[src/rtl/cpu_pkg.sv]
// Shared decode encodings and the pipeline-stage entry carried by dest_tracker.
package cpu_pkg;

  localparam logic [1:0] DEST_NONE = 2'b00;
  localparam logic [1:0] DEST_RT   = 2'b01;
  localparam logic [1:0] DEST_RD   = 2'b10;
  localparam logic [1:0] DEST_LINK = 2'b11;

  localparam int unsigned LINK_REG_DEF = 31;
  localparam logic [2:0]  FWD_RF       = 3'd0;

  // Fields are sized for the widest legal configuration; narrower builds zero-extend.
  localparam int unsigned ADDR_MAX_W = 8;
  localparam int unsigned TNEW_MAX_W = 4;

  typedef struct packed {
    logic [ADDR_MAX_W-1:0] addr;
    logic                  we;
    logic [TNEW_MAX_W-1:0] tnew;
  } stage_t;

  localparam stage_t STAGE_BUBBLE = '{addr: '0, we: 1'b0, tnew: '0};

endpackage

[src/rtl/dest_hazard_match.sv]
// Single-source priority scan over the tracked stages: youngest match decides stall/forward.
module dest_hazard_match
  import cpu_pkg::*;
#(
  parameter int unsigned ADDR_W = 5,
  parameter int unsigned STAGES = 3,
  parameter int unsigned TNEW_W = 2
) (
  input  stage_t [STAGES-1:0] stages_i,
  input  logic [ADDR_W-1:0]   src_i,
  input  logic [TNEW_W-1:0]   tuse_i,
  output logic                stall_o,
  output logic [2:0]          fwd_o
);

  logic [ADDR_MAX_W-1:0] src_ext_s;
  logic [TNEW_MAX_W-1:0] tuse_ext_s;
  logic                  found_s;

  always_comb begin
    src_ext_s               = '0;
    src_ext_s[ADDR_W-1:0]   = src_i;
    tuse_ext_s              = '0;
    tuse_ext_s[TNEW_W-1:0]  = tuse_i;
    stall_o                 = 1'b0;
    fwd_o                   = FWD_RF;
    found_s                 = 1'b0;
    if (src_i != '0) begin
      for (int k = 0; k < int'(STAGES); k++) begin
        if (!found_s && stages_i[k].we && (stages_i[k].addr == src_ext_s)) begin
          found_s = 1'b1;
          if (stages_i[k].tnew == '0) begin
            fwd_o = 3'(k + 1);
          end else if (stages_i[k].tnew > tuse_ext_s) begin
            stall_o = 1'b1;
          end else begin
            // Producer will be ready in time; forwarding happens once it ages.
            fwd_o = FWD_RF;
          end
        end else begin
          found_s = found_s;
        end
      end
    end else begin
      found_s = 1'b0;
    end
  end

endmodule

[src/rtl/dest_tracker.sv]
// Tracks D-stage destination registers with their Tnew through E..W, answers hazard queries
// and drives the register-file write port from the last stage.
module dest_tracker
  import cpu_pkg::*;
#(
  parameter int unsigned ADDR_W   = 5,
  parameter int unsigned STAGES   = 3,
  parameter int unsigned LINK_REG = LINK_REG_DEF,
  parameter int unsigned TNEW_W   = 2
) (
  input  logic              clk,
  input  logic              reset_n,
  input  logic              d_valid,
  input  logic [ADDR_W-1:0] d_rt,
  input  logic [ADDR_W-1:0] d_rd,
  input  logic [1:0]        d_sel,
  input  logic [TNEW_W-1:0] d_tnew,
  input  logic              stall_in,
  input  logic              flush_e,
  input  logic [ADDR_W-1:0] q_rs,
  input  logic [ADDR_W-1:0] q_rt,
  input  logic [TNEW_W-1:0] q_tuse_rs,
  input  logic [TNEW_W-1:0] q_tuse_rt,
  output logic              stall_req,
  output logic [2:0]        fwd_rs,
  output logic [2:0]        fwd_rt,
  output logic [ADDR_W-1:0] wb_addr,
  output logic              wb_en
);

  stage_t [STAGES-1:0] stage_q;
  stage_t [STAGES-1:0] stage_d;
  logic [ADDR_W-1:0]   dec_addr_s;
  logic                dec_we_s;
  stage_t              dec_entry_s;
  logic                stall_rs_s;
  logic                stall_rt_s;

  always_comb begin
    case (d_sel)
      DEST_NONE: dec_addr_s = '0;
      DEST_RT:   dec_addr_s = d_rt;
      DEST_RD:   dec_addr_s = d_rd;
      DEST_LINK: dec_addr_s = ADDR_W'(LINK_REG);
      default:   dec_addr_s = '0;
    endcase
    dec_we_s = d_valid && (d_sel != DEST_NONE) && (dec_addr_s != '0);
    dec_entry_s = STAGE_BUBBLE;
    if (dec_we_s) begin
      dec_entry_s.addr[ADDR_W-1:0] = dec_addr_s;
      dec_entry_s.we               = 1'b1;
      dec_entry_s.tnew[TNEW_W-1:0] = d_tnew;
    end else begin
      dec_entry_s = STAGE_BUBBLE;
    end
  end

  // Stage 0 takes a bubble on stall or flush; older stages always shift and age.
  always_comb begin
    stage_d = stage_q;
    if (stall_in || flush_e) begin
      stage_d[0] = STAGE_BUBBLE;
    end else begin
      stage_d[0] = dec_entry_s;
    end
    for (int k = 1; k < int'(STAGES); k++) begin
      stage_d[k] = stage_q[k-1];
      if (stage_q[k-1].tnew != '0) begin
        stage_d[k].tnew = stage_q[k-1].tnew - TNEW_MAX_W'(1);
      end else begin
        stage_d[k].tnew = '0;
      end
    end
  end

  always_ff @(posedge clk or negedge reset_n) begin
    if (!reset_n) begin
      stage_q <= {STAGES{STAGE_BUBBLE}};
    end else begin
      stage_q <= stage_d;
    end
  end

  dest_hazard_match #(.ADDR_W(ADDR_W), .STAGES(STAGES), .TNEW_W(TNEW_W)) u_match_rs (
    .stages_i (stage_q),
    .src_i    (q_rs),
    .tuse_i   (q_tuse_rs),
    .stall_o  (stall_rs_s),
    .fwd_o    (fwd_rs)
  );

  dest_hazard_match #(.ADDR_W(ADDR_W), .STAGES(STAGES), .TNEW_W(TNEW_W)) u_match_rt (
    .stages_i (stage_q),
    .src_i    (q_rt),
    .tuse_i   (q_tuse_rt),
    .stall_o  (stall_rt_s),
    .fwd_o    (fwd_rt)
  );

  assign stall_req = stall_rs_s | stall_rt_s;
  assign wb_addr   = stage_q[STAGES-1].addr[ADDR_W-1:0];
  assign wb_en     = stage_q[STAGES-1].we;

endmodule
[config.mk]
export PLATFORM = asap7
export DESIGN_NAME = dest_tracker
export DESIGN_NICKNAME = d
export VERILOG_FILES = /design/src/rtl/cpu_pkg.sv /design/src/rtl/dest_hazard_match.sv /design/src/rtl/dest_tracker.sv
export SDC_FILE = /design/constraint.sdc
export NUM_CORES = 1
export LEC_CHECK = 0
export BUFFER_PORTS_ARGS = -buffer_cell BUFx3_ASAP7_75t_R
export CAP_MARGIN = 10
export CORE_ASPECT_RATIO = 0.6
export CORE_MARGIN = 1.5
export CORE_UTILIZATION = 56
export CORNER = BC
export CTS_CLUSTER_DIAMETER = 50
export CTS_CLUSTER_SIZE = 25
export DETAILED_ROUTE_END_ITERATION = 10
export PLACE_DENSITY_LB_ADDON = 0.15
export SLEW_MARGIN = 25
export SYNTH_ARGS = -nofsm -noshare
export SYNTH_HDL_FRONTEND = slang
export SYNTH_HIERARCHICAL = 1
export SYNTH_MINIMUM_KEEP_SIZE = 0
export SYNTH_SLANG_ARGS = --single-unit
[constraint.sdc]
# times in ps, capacitances in fF
create_clock -name clk -period 290 [get_ports clk]
set_clock_uncertainty 10 [all_clocks]
set_input_delay 58 -clock clk [delete_from_list [all_inputs] [get_ports clk]]
set_output_delay 58 -clock clk [all_outputs]
set_load 10 [all_outputs]
Yosys cells after proc, flatten, opt, wreduce, memory -nomap -nowiden
Index checks and enable logic that the tools add are counted.
{ "op_classes": {"n_addsub": 2, "n_eq_ne": 9, "mul": 0, "n_reduce_logical": 27, "n_lt_le_gt_ge": 6, "mux": 51, "bitwise_logic": 1, "div": 0, "shifts": 0} }
{ "ops": {"columns": ["op", "n"], "rows": [
  ["== test 8 x 5 -> 1 bit", 6],
  ["2-to-1 mux 3 bit", 16],
  ["2-to-1 mux 1 bit", 29],
  ["greater-than comparator 4 x 2 -> 1 bit", 6],
  ["case mux 5 bit (4 select lines)", 1],
  ["nonzero test 5 bit", 3],
  ["logical AND 1 bit", 12],
  ["zero test 4 bit", 3],
  ["2-to-1 mux 10 bit", 1],
  ["2-to-1 mux 4 bit", 2],
  ["nonzero test 4 bit", 2],
  ["subtractor 4 x 1 -> 4 bit (second input constant)", 2],
  ["2-to-1 mux 6 bit", 1],
  ["== test 2 bit (second input constant)", 2],
  ["zero test 1 bit", 4],
  ["== test 2 x 1 -> 1 bit (second input constant)", 1],
  ["zero test 2 bit", 1],
  ["2-to-1 mux 2 bit", 1],
  ["nonzero test 2 bit", 1],
  ["logical OR 1 bit", 1],
  ["OR 1 bit", 1]
]} }
{ "totals": {"n_memories": 0, "wordCells": 105, "romBits": 0, "latch_bits": 0, "out_inout_bits": 13, "mem_bits_rw": 0, "register_bits": 39, "input_bits": 33} }

Logic depth before layout (Yosys ltp)
Gate-level depths: netlist (run 1).
{ "depth": {"ltp_word": 15, "depth_mapped": 7} }

Cells and area by module
Netlist (run 1), hierarchy kept.
{ "modules_own_cells": {"columns": ["mod", "cells_each", "seq_area_each_um2", "instances", "area_per_inst_um2"], "rows": [
  ["dest_hazard_match", 68, 0.000, 2, 7.290],
  ["dest_tracker", 82, 9.098, 1, 13.559]
]} }

Worst setup path after synthesis (run 1)
Ideal clock, no wire load.
{ "synth_timing": {"kind": "input to output", "start": "input port q_rs[2]", "end": "output port stall_req", "stages": 6, "path_buffers": 0, "t_arrival_ps": 202.8, "path_slack_ps": 19.2, "t_required_ps": 222.0, "cell_sequence": "XOR2x2 AO221x1 OR4x1 OR4x1 OA211x2 OR2x2"} }
{ "synth_via": {"elab_chain_cells": 15, "elab_cells_between_ends": 24, "classes_between": "3 x eq/ne; 12 x mux; 1 x bitwise; 8 x reduce/logical"} }
{ "synth_lines": {"columns": ["element", "line_no", "rtl"], "rows": [
  ["start: declaration", "dest_tracker.sv:20", "input logic [ADDR_W-1:0] q_rs,"],
  ["== test 8 x 5 -> 1 bit", "dest_hazard_match.sv:30", "if (!found_s && stages_i[k].we && (stages_i[k].addr == src_ext_s)) begin"],
  ["logical AND 1 bit", "dest_hazard_match.sv:30", null],
  ["2-to-1 mux 1 bit", "dest_hazard_match.sv:30", null],
  ["2-to-1 mux 1 bit", "dest_hazard_match.sv:28", "if (src_i != '0) begin"],
  ["zero test 1 bit", "dest_hazard_match.sv:30", null],
  ["logical AND 1 bit (2 in series)", "dest_hazard_match.sv:30", null],
  ["2-to-1 mux 1 bit", "dest_hazard_match.sv:30", null],
  ["2-to-1 mux 1 bit", "dest_hazard_match.sv:28", null],
  ["zero test 1 bit", "dest_hazard_match.sv:30", null],
  ["logical AND 1 bit (2 in series)", "dest_hazard_match.sv:30", null],
  ["2-to-1 mux 1 bit", "dest_hazard_match.sv:30", null],
  ["2-to-1 mux 1 bit *", "dest_hazard_match.sv:28", null],
  ["net stall_rs_s", "dest_tracker.sv:36", "logic stall_rs_s;"],
  ["OR 1 bit *", "dest_tracker.sv:100", "assign stall_req = stall_rs_s | stall_rt_s;"],
  ["end: declaration", "dest_tracker.sv:24", "output logic stall_req,"]
]} }
The timed path passes the listed nets; every way through them passes the cells marked *. The select of a mux whose other input is x is not followed.

Worst setup path after layout (run 1)
{ "layout_timing": {"start": "register stage_q (netlist bit stage_d[20])", "end": "output port stall_req"} }
{ "layout_via": {"elab_chain_cells": 15, "elab_cells_between_ends": 41, "classes_between": "2 x eq/ne; 24 x mux; 1 x bitwise; 14 x reduce/logical"} }
{ "layout_lines": {"columns": ["element", "line_no", "rtl"], "rows": [
  ["start: declaration", "dest_tracker.sv:31", "stage_t [STAGES-1:0] stage_q;"],
  ["start signal: assignment", "dest_tracker.sv:78", "stage_q <= {STAGES{STAGE_BUBBLE}};"],
  ["start signal: assignment", "dest_tracker.sv:80", "stage_q <= stage_d;"],
  ["== test 8 x 5 -> 1 bit *", "dest_hazard_match.sv:30", null],
  ["logical AND 1 bit *", "dest_hazard_match.sv:30", null],
  ["2-to-1 mux 1 bit", "dest_hazard_match.sv:30", null],
  ["2-to-1 mux 1 bit", "dest_hazard_match.sv:28", null],
  ["zero test 1 bit", "dest_hazard_match.sv:30", null],
  ["logical AND 1 bit (2 in series)", "dest_hazard_match.sv:30", null],
  ["2-to-1 mux 1 bit", "dest_hazard_match.sv:30", null],
  ["2-to-1 mux 1 bit", "dest_hazard_match.sv:28", null],
  ["zero test 1 bit", "dest_hazard_match.sv:30", null],
  ["logical AND 1 bit (2 in series)", "dest_hazard_match.sv:30", null],
  ["2-to-1 mux 1 bit *", "dest_hazard_match.sv:30", null],
  ["2-to-1 mux 1 bit *", "dest_hazard_match.sv:28", null],
  ["net stall_rs_s", "dest_tracker.sv:36", null],
  ["OR 1 bit *", "dest_tracker.sv:100", null]
]} }
Marks and branches as above.

==> results.sh, run 1 <==
export IMPL_antenna_cells=0
export IMPL_internal_power_w=0.000132
export IMPL_post_synth_top_area_fraction_pct=32.3
export IMPL_post_synth_instance_area_um2=28.1
export IMPL_maxSlewHeadroom_pct=82.1
export IMPL_dominant_cells_by_area_after_synthesis="DFFASRHQNx1_ASAP7_75t_R 32%, INVx1_ASAP7_75t_R 8.1%, XNOR2x2_ASAP7_75t_R 8.0%"
export IMPL_hold_path_class="in -> async"
export IMPL_antenna_violating_nets_post_route=0
export IMPL_pwr_share_seq_pct=35.9
export IMPL_grt_first_pass_wirelength_um=947
export IMPL_placed_cells=370
export IMPL_initial_standard_cell_utilization_of_the_core_pct=60.1
export IMPL_initialDrtViolationCount=66
export IMPL_core_area_um2=46.8
export IMPL_setup_tns_ps=-56.0
export IMPL_dieHeight_um=8.49
export IMPL_yosysMostFrequentCell="INVx1_ASAP7_75t_R"
export IMPL_route_detailed_wl_per_inst_um=1.60
export IMPL_weighted_congestion_at_the_end_of_routability_driven_global_placement=0.516
export IMPL_r2r_cells=2
export IMPL_clk_pin_slew_worst_setup_hold_paths_ps=28
export IMPL_path_depth=8
export IMPL_tritoncts="built"
export IMPL_vias=2275
export IMPL_worst_margin_pin_slew_ps=57.3
export IMPL_cp_start_kind="register"
export IMPL_number_of_top_level_design_ports=46
export IMPL_worstPathCellList="INVx2, XOR2x2, AO221x1, OR4x1, OR4x1, OA211x2, OR2x2, BUFx6f"
export IMPL_synth_ff_latch_count=24
export IMPL_postRouteWirelength_um=607
export IMPL_cp_max_fo=3
export IMPL_layout_worst_path_cycle_share_pct=110
export IMPL_crit_arrival_ps=250
export IMPL_vdd_drop_max_uv=2510
export IMPL_synth_seq_area_share_pct=32.3
export IMPL_rsz_0062_raised_after_global_routing="yes"
export IMPL_failing_checks="setup timing"
export IMPL_power_density_mw_per_mm2=5660
export IMPL_syn_avg_cell_area_um2=0.129
export IMPL_clk_latency_ps=36
export IMPL_place_port_buffers=43
export IMPL_grt_overflow_total=0
export IMPL_synth_largest_area_cell="DFFASRHQNx1_ASAP7_75t_R"
export IMPL_largest_net_degree_at_the_start_of_global_routing=25
export IMPL_floorplan_die_area_um2=103
export IMPL_asyncSetResetFlopFracSynth_pct=100
export IMPL_drive_gt1_share_pct=39.9
export IMPL_postSynth_topFlopCell="DFFASRHQNx1_ASAP7_75t_R"
export IMPL_critPathRequiredTime_ps=222
export IMPL_floorplan_die_width_um=12.2
export IMPL_first_global_vias=2048
export IMPL_cp_num_buf_inv=2
export IMPL_final_nets=376
export IMPL_switchingPower_w=0.0000800
export IMPL_power_leakage_nw=21.2
export IMPL_status="finished with violations"
export IMPL_numCtsBuffers=3
export IMPL_non_filler_cells_final=379
export IMPL_p_sw_share_pct=37.8
export IMPL_timing_max_transition_violations_final=0
export IMPL_synth_cells_most_frequent="52 x INVx1_ASAP7_75t_R, 24 x DFFASRHQNx1_ASAP7_75t_R, 14 x XNOR2x2_ASAP7_75t_R"
export IMPL_track_usage_pct=7.19
export IMPL_synth_cells=218
export IMPL_timing_setup_critical_path_class="reg -> out"
export IMPL_drcViolationCount=0
export IMPL_htree_num_levels=1
export IMPL_timing_final_setup_violations=5
export IMPL_cts_root_buffer_cell="BUFx2_ASAP7_75t_R"
export IMPL_ys_warn_count=34
export IMPL_std_cell_rows=19
export IMPL_maxClockFrequency_ghz=3.15
export IMPL_path_delay_family="simple AND/OR/NAND/NOR gates"
export IMPL_timing_critical_path_to_type="primary output"
export IMPL_max_cap_viol_count=0
export IMPL_clock_sinks=24
export IMPL_place_detailed_hpwl_um=502
export IMPL_crit_path_max_incr_delay_ps=47
export IMPL_timing_final_ws_setup_ps=-27.8
export IMPL_slowest_stage_cell_on_the_critical_path="DFFASRHQNx1_ASAP7_75t_R"
export IMPL_timing_critical_path_mode_cell="OR4x1_ASAP7_75t_R"
export IMPL_post_route_min_period_ps=318
export IMPL_layout_area_overhead_vs_synth_pct=33.0
export IMPL_drt_vias_per_instance=6.00
export IMPL_portion_of_total_power_attributed_to_the_clock_network_pct=23.9
export IMPL_hold_viol=0
export IMPL_netlist_cell_type_count=29
export IMPL_comb_power_share_pct=40.2
export IMPL_drt_first_pass_iters=4
export IMPL_clk_path_buf_depth=2
-- layer usage --
metal,up-vias,routed length (um),track usage [%]
M7,-,0,0
M6,0,0,0
M5,0,31,2.32
M4,28,74,2.33
M3,152,264,12.9
M2,1190,236,17.6
M1,905,-,-
-- worst reg2reg max path, delay by kind of cell, from the launching register on --
kind / cells / stage delay (ps)
DFF: 1 / 48
buffers and inverters: 1 / 26
and+or+nand+nor: 1 / 20
-- sequential cells by signal, summed over array words and instances, names as in the netlist --
signal	count
stage_d	12
stage_q	6
wb_addr	5
wb_en	1
-- layout by cell type, fill, tap and decap left out, types with 6 or more instances in the layout --
cell type                instances
XOR2x2_ASAP7_75t_R              12
AO21x1_ASAP7_75t_R              11
BUFx3_ASAP7_75t_R               59
OA211x2_ASAP7_75t_R              9
NOR2x1_ASAP7_75t_R               7
OR5x1_ASAP7_75t_R                6
AND2x2_ASAP7_75t_R               9
XNOR2x2_ASAP7_75t_R             14
INVx2_ASAP7_75t_R                6
TIELOx1_ASAP7_75t_R             46
DFFASRHQNx1_ASAP7_75t_R         24
TIEHIx1_ASAP7_75t_R             24
OR4x1_ASAP7_75t_R               13
AND4x1_ASAP7_75t_R               6
INVx1_ASAP7_75t_R               46
NAND2x1_ASAP7_75t_R              6
-- what timing repair did --
item                       4_1_cts  5_1_grt
setup endpoints to repair        5        5
pin swaps                       14        7
hold buffers                     0        0
resized for setup               12        2
setup buffers                    2        4
-- kinds of logic (layout without fill, tap and decap cells) --
| group | Yosys count | after routing | synth area share [%] |
|---|---|---|---|
| adders and majority gates | 4 | 4 | 1.87 |
| AOI/OAI and AO/OA | 44 | 44 | 20.8 |
| xor gates and xnor gates | 26 | 26 | 14.8 |
| DFF | 24 | 24 | 32.3 |
| buffers and inverters | 60 | 117 | 10.4 |
| other | 4 | 70 | 0.622 |
| and+or+nand+nor | 56 | 56 | 19.1 |
-- stage by stage --
step | util [%] | hold WS (ps) | total power (W) | setup WS (ps) | instance area, um^2
after floorplan | - | 24.1 | 0.000131 | 19.2 | 31.0
after global placement | 77.7 | 26.5 | 0.000160 | -4.23 | 36.4
after detailed placement | 77.7 | 26.4 | 0.000161 | -5.04 | 36.4
after CTS | 79.1 | 12.7 | 0.000210 | -28.5 | 37.0
after global routing | 79.9 | 12.0 | 0.000219 | -33.6 | 37.4
final | 79.9 | 13.4 | 0.000212 | -27.8 | 37.4
-- layout make-up --
cell class | count | area, um^2
multi-input combinational | 130 | 16.0
fill | 234 | 9.40
sequential | 24 | 9.10
timing repair buffer | 62 | 5.60
tie | 70 | 3.06
inverter | 52 | 2.36
tap | 38 | 1.11
clock buffer | 3 | 0.219
-- power by group through the flow --
stage | combinational, W | clock (W) | sequential (W)
after CTS | 0.0000832 | 0.0000510 | 0.0000760
after floorplan | 0.0000534 | 0 | 0.0000781
final | 0.0000852 | 0.0000506 | 0.0000760
after global placement | 0.0000821 | 0 | 0.0000782
after detailed placement | 0.0000825 | 0 | 0.0000782
after global routing | 0.0000887 | 0.0000538 | 0.0000761
-- path summary, 6_finish.rpt --
check	from	to	slack, ps
max in group asynchronous	reset_n	stage_d[17]$_DFF_PN0_	243
max	stage_d[20]$_DFF_PN0_	stall_req	-28
min reg2reg	stage_d[17]$_DFF_PN0_	stage_d[30]$_DFF_PN0_	25
max reg2reg	stage_q[14]$_DFF_PN0_	stage_q[26]$_DFF_PN0_	177
min in group clk	stage_d[17]$_DFF_PN0_	stage_d[30]$_DFF_PN0_	25
min	reset_n	stage_d[35]$_DFF_PN0_	13
No activity file was read; power rests on OpenSTA's default activity.
==> run 2, diff against run 1 <==
--- a/config.mk
+++ b/config.mk
@@ -7,9 +7,11 @@
 export LEC_CHECK = 0
 export BUFFER_PORTS_ARGS = -buffer_cell BUFx3_ASAP7_75t_R
 export CAP_MARGIN = 10
+export CELL_PAD_IN_SITES_DETAIL_PLACEMENT = 0
+export CELL_PAD_IN_SITES_GLOBAL_PLACEMENT = 1
 export CORE_ASPECT_RATIO = 0.6
 export CORE_MARGIN = 1.5
-export CORE_UTILIZATION = 56
+export CORE_UTILIZATION = 43
 export CORNER = BC
 export CTS_CLUSTER_DIAMETER = 50
 export CTS_CLUSTER_SIZE = 25
==> results.sh, run 2 (synthesized netlist as in run 1, its figures left out) <==
export IMPL_path_delay_family="simple AND/OR/NAND/NOR gates"
export IMPL_route_detailed_wl_per_inst_um=1.52
export IMPL_grt_first_pass_wirelength_um=915
export IMPL_maxSlewHeadroom_pct=80.2
export IMPL_floorplan_die_area_um2=125
export IMPL_cts_root_buffer_cell="BUFx2_ASAP7_75t_R"
export IMPL_final_cell_mix="59 x BUFx3_ASAP7_75t_R, 46 x TIELOx1_ASAP7_75t_R, 45 x INVx1_ASAP7_75t_R"
export IMPL_initialDrtViolationCount=68
export IMPL_cp_max_fo=3
export IMPL_drcViolationCount=0
export IMPL_slowest_stage_cell_on_the_critical_path="DFFASRHQNx1_ASAP7_75t_R"
export IMPL_clk_pin_slew_worst_setup_hold_paths_ps=30
export IMPL_clk_path_buf_depth=2
export IMPL_critical_path_reg2reg_startpoint="stage_q[14]$_DFF_PN0_"
export IMPL_grt_overflow_total=0
export IMPL_layout_area_overhead_vs_synth_pct=33.6
export IMPL_m3WireLength_um=232
export IMPL_timing_final_ws_setup_ps=-26.4
export IMPL_non_filler_cells_final=385
export IMPL_first_global_vias=2030
export IMPL_worstPathCellList="INVx2, XOR2x2, AO221x1, OR4x1, OR4x1, OA211x2, OR2x2, BUFx6f"
export IMPL_clk_latency_ps=35
export IMPL_crit_path_max_incr_delay_ps=46
export IMPL_std_cell_rows=22
export IMPL_layout_worst_path_cycle_share_pct=109
export IMPL_hold_viol=0
export IMPL_quantity_of_hold_fixing_buffers_added_after_cts=0
export IMPL_tritoncts="built"
export IMPL_dieHeight_um=9.27
export IMPL_weighted_congestion_at_the_end_of_routability_driven_global_placement=0.494
export IMPL_timing_max_transition_violations_final=0
export IMPL_drt_first_pass_iters=2
export IMPL_crit_arrival_ps=248
export IMPL_drive_gt1_share_pct=39.9
export IMPL_placed_cells=375
export IMPL_htree_num_levels=1
export IMPL_timing_setup_critical_path_class="reg -> out"
export IMPL_antenna_cells=0
export IMPL_postRouteWirelength_um=586
export IMPL_max_cap_viol_count=0
export IMPL_r2r_cells=2
export IMPL_cp_num_buf_inv=2
export IMPL_final_nets=376
export IMPL_place_detailed_hpwl_um=498
export IMPL_m2_length_um=262
export IMPL_core_area_um2=61.9
export IMPL_vias=2206
export IMPL_max_ffs_per_register=12
export IMPL_setup_tns_ps=-48.7
export IMPL_place_port_buffers=43
export IMPL_drt_vias_per_instance=5.73
export IMPL_worst_setup_path_startpoint="stage_d[20]$_DFF_PN0_"
export IMPL_initial_standard_cell_utilization_of_the_core_pct=45.5
export IMPL_routed_top_layer="M5"
export IMPL_finish_instance_area_um2=37.6
export IMPL_number_of_top_level_design_ports=46
export IMPL_final_common_cell="BUFx3_ASAP7_75t_R"
export IMPL_track_usage_pct=5.63
export IMPL_power_leakage_nw=21.2
export IMPL_vdd_drop_max_uv=2560
export IMPL_rsz_0062_raised_after_global_routing="yes"
export IMPL_numCtsBuffers=3
export IMPL_floorplan_die_width_um=13.4
export IMPL_cp_start_kind="register"
export IMPL_critPathRequiredTime_ps=222
export IMPL_detailroute_wirelength_m4_um=57
export IMPL_power_density_mw_per_mm2=5600
export IMPL_timing_final_setup_violations=5
export IMPL_clock_sinks=24
export IMPL_worst_margin_pin_slew_ps=63.2
export IMPL_failing_checks="setup timing"
export IMPL_timing_critical_path_to_type="primary output"
export IMPL_timing_critical_path_mode_cell="OR4x1_ASAP7_75t_R"
export IMPL_path_depth=8
export IMPL_hold_path_class="in -> async"
export IMPL_largest_net_degree_at_the_start_of_global_routing=25
export IMPL_antenna_violating_nets_post_route=0
export IMPL_maxClockFrequency_ghz=3.16
export IMPL_status="finished with violations"
export IMPL_post_route_min_period_ps=316
export IMPL_placed_cell_area_um2=36.5
## run 2: cell types whose count changed in the layout (fill, tap and decap cells not counted)
cell and delta:
AND4x1_ASAP7_75t_R +1, INVx1_ASAP7_75t_R -1, AND4x2_ASAP7_75t_R -1, INVx2_ASAP7_75t_R +1
## run 2: path summary, 6_finish.rpt
check / endpoint / slack, ps
max: stall_req / -26
min: wb_en$_DFF_PN0_ / 9
max reg2reg: stage_q[26]$_DFF_PN0_ / 178
min reg2reg: stage_d[34]$_DFF_PN0_ / 22
max in group asynchronous: stage_d[20]$_DFF_PN0_ / 240
min in group clk: stage_d[34]$_DFF_PN0_ / 22
## run 2: power by group
part           switching (W)  internal (W)  total (W)
registers         0.00000127     0.0000747  0.0000760
clock network      0.0000357     0.0000142  0.0000500
logic              0.0000419     0.0000428  0.0000847
## run 2: cell type report
cell class | count | area (um^2)
tap | 44 | 1.28
sequential | 24 | 9.10
multi-input combinational | 130 | 16.0
inverter | 52 | 2.38
timing repair buffer | 62 | 5.60
clock buffer | 3 | 0.219
tie | 70 | 3.06
fill | 381 | 24.3
## run 2: layer usage
layer	global-route usage [%]	vias up
M1	-	905
M2	14.9	1139
M3	8.89	128
M4	2.01	34
M5	2.08	0
M6	0	0
M7	0	-
## run 2: timing repair
| action | CTS | global route |
|---|---|---|
| setup buffers | 4 | 3 |
| endpoints found under the setup margin | 5 | 5 |
| pin swaps | 8 | 12 |
| gates resized for setup | 14 | 0 |
## run 2: metrics by stage
| step | hold slack, ps | worst slack [ps] | power (W) | utilization, % |
|---|---|---|---|---|
| floorplan | 24.1 | 19.2 | 0.000131 | - |
| global placement | 26.6 | -9.70 | 0.000160 | 58.9 |
| detailed placement | 26.7 | -11.9 | 0.000160 | 58.9 |
| CTS | 10.7 | -31.4 | 0.000211 | 60.3 |
| global route | 7.31 | -36.4 | 0.000219 | 60.7 |
| finish | 8.72 | -26.4 | 0.000211 | 60.7 |
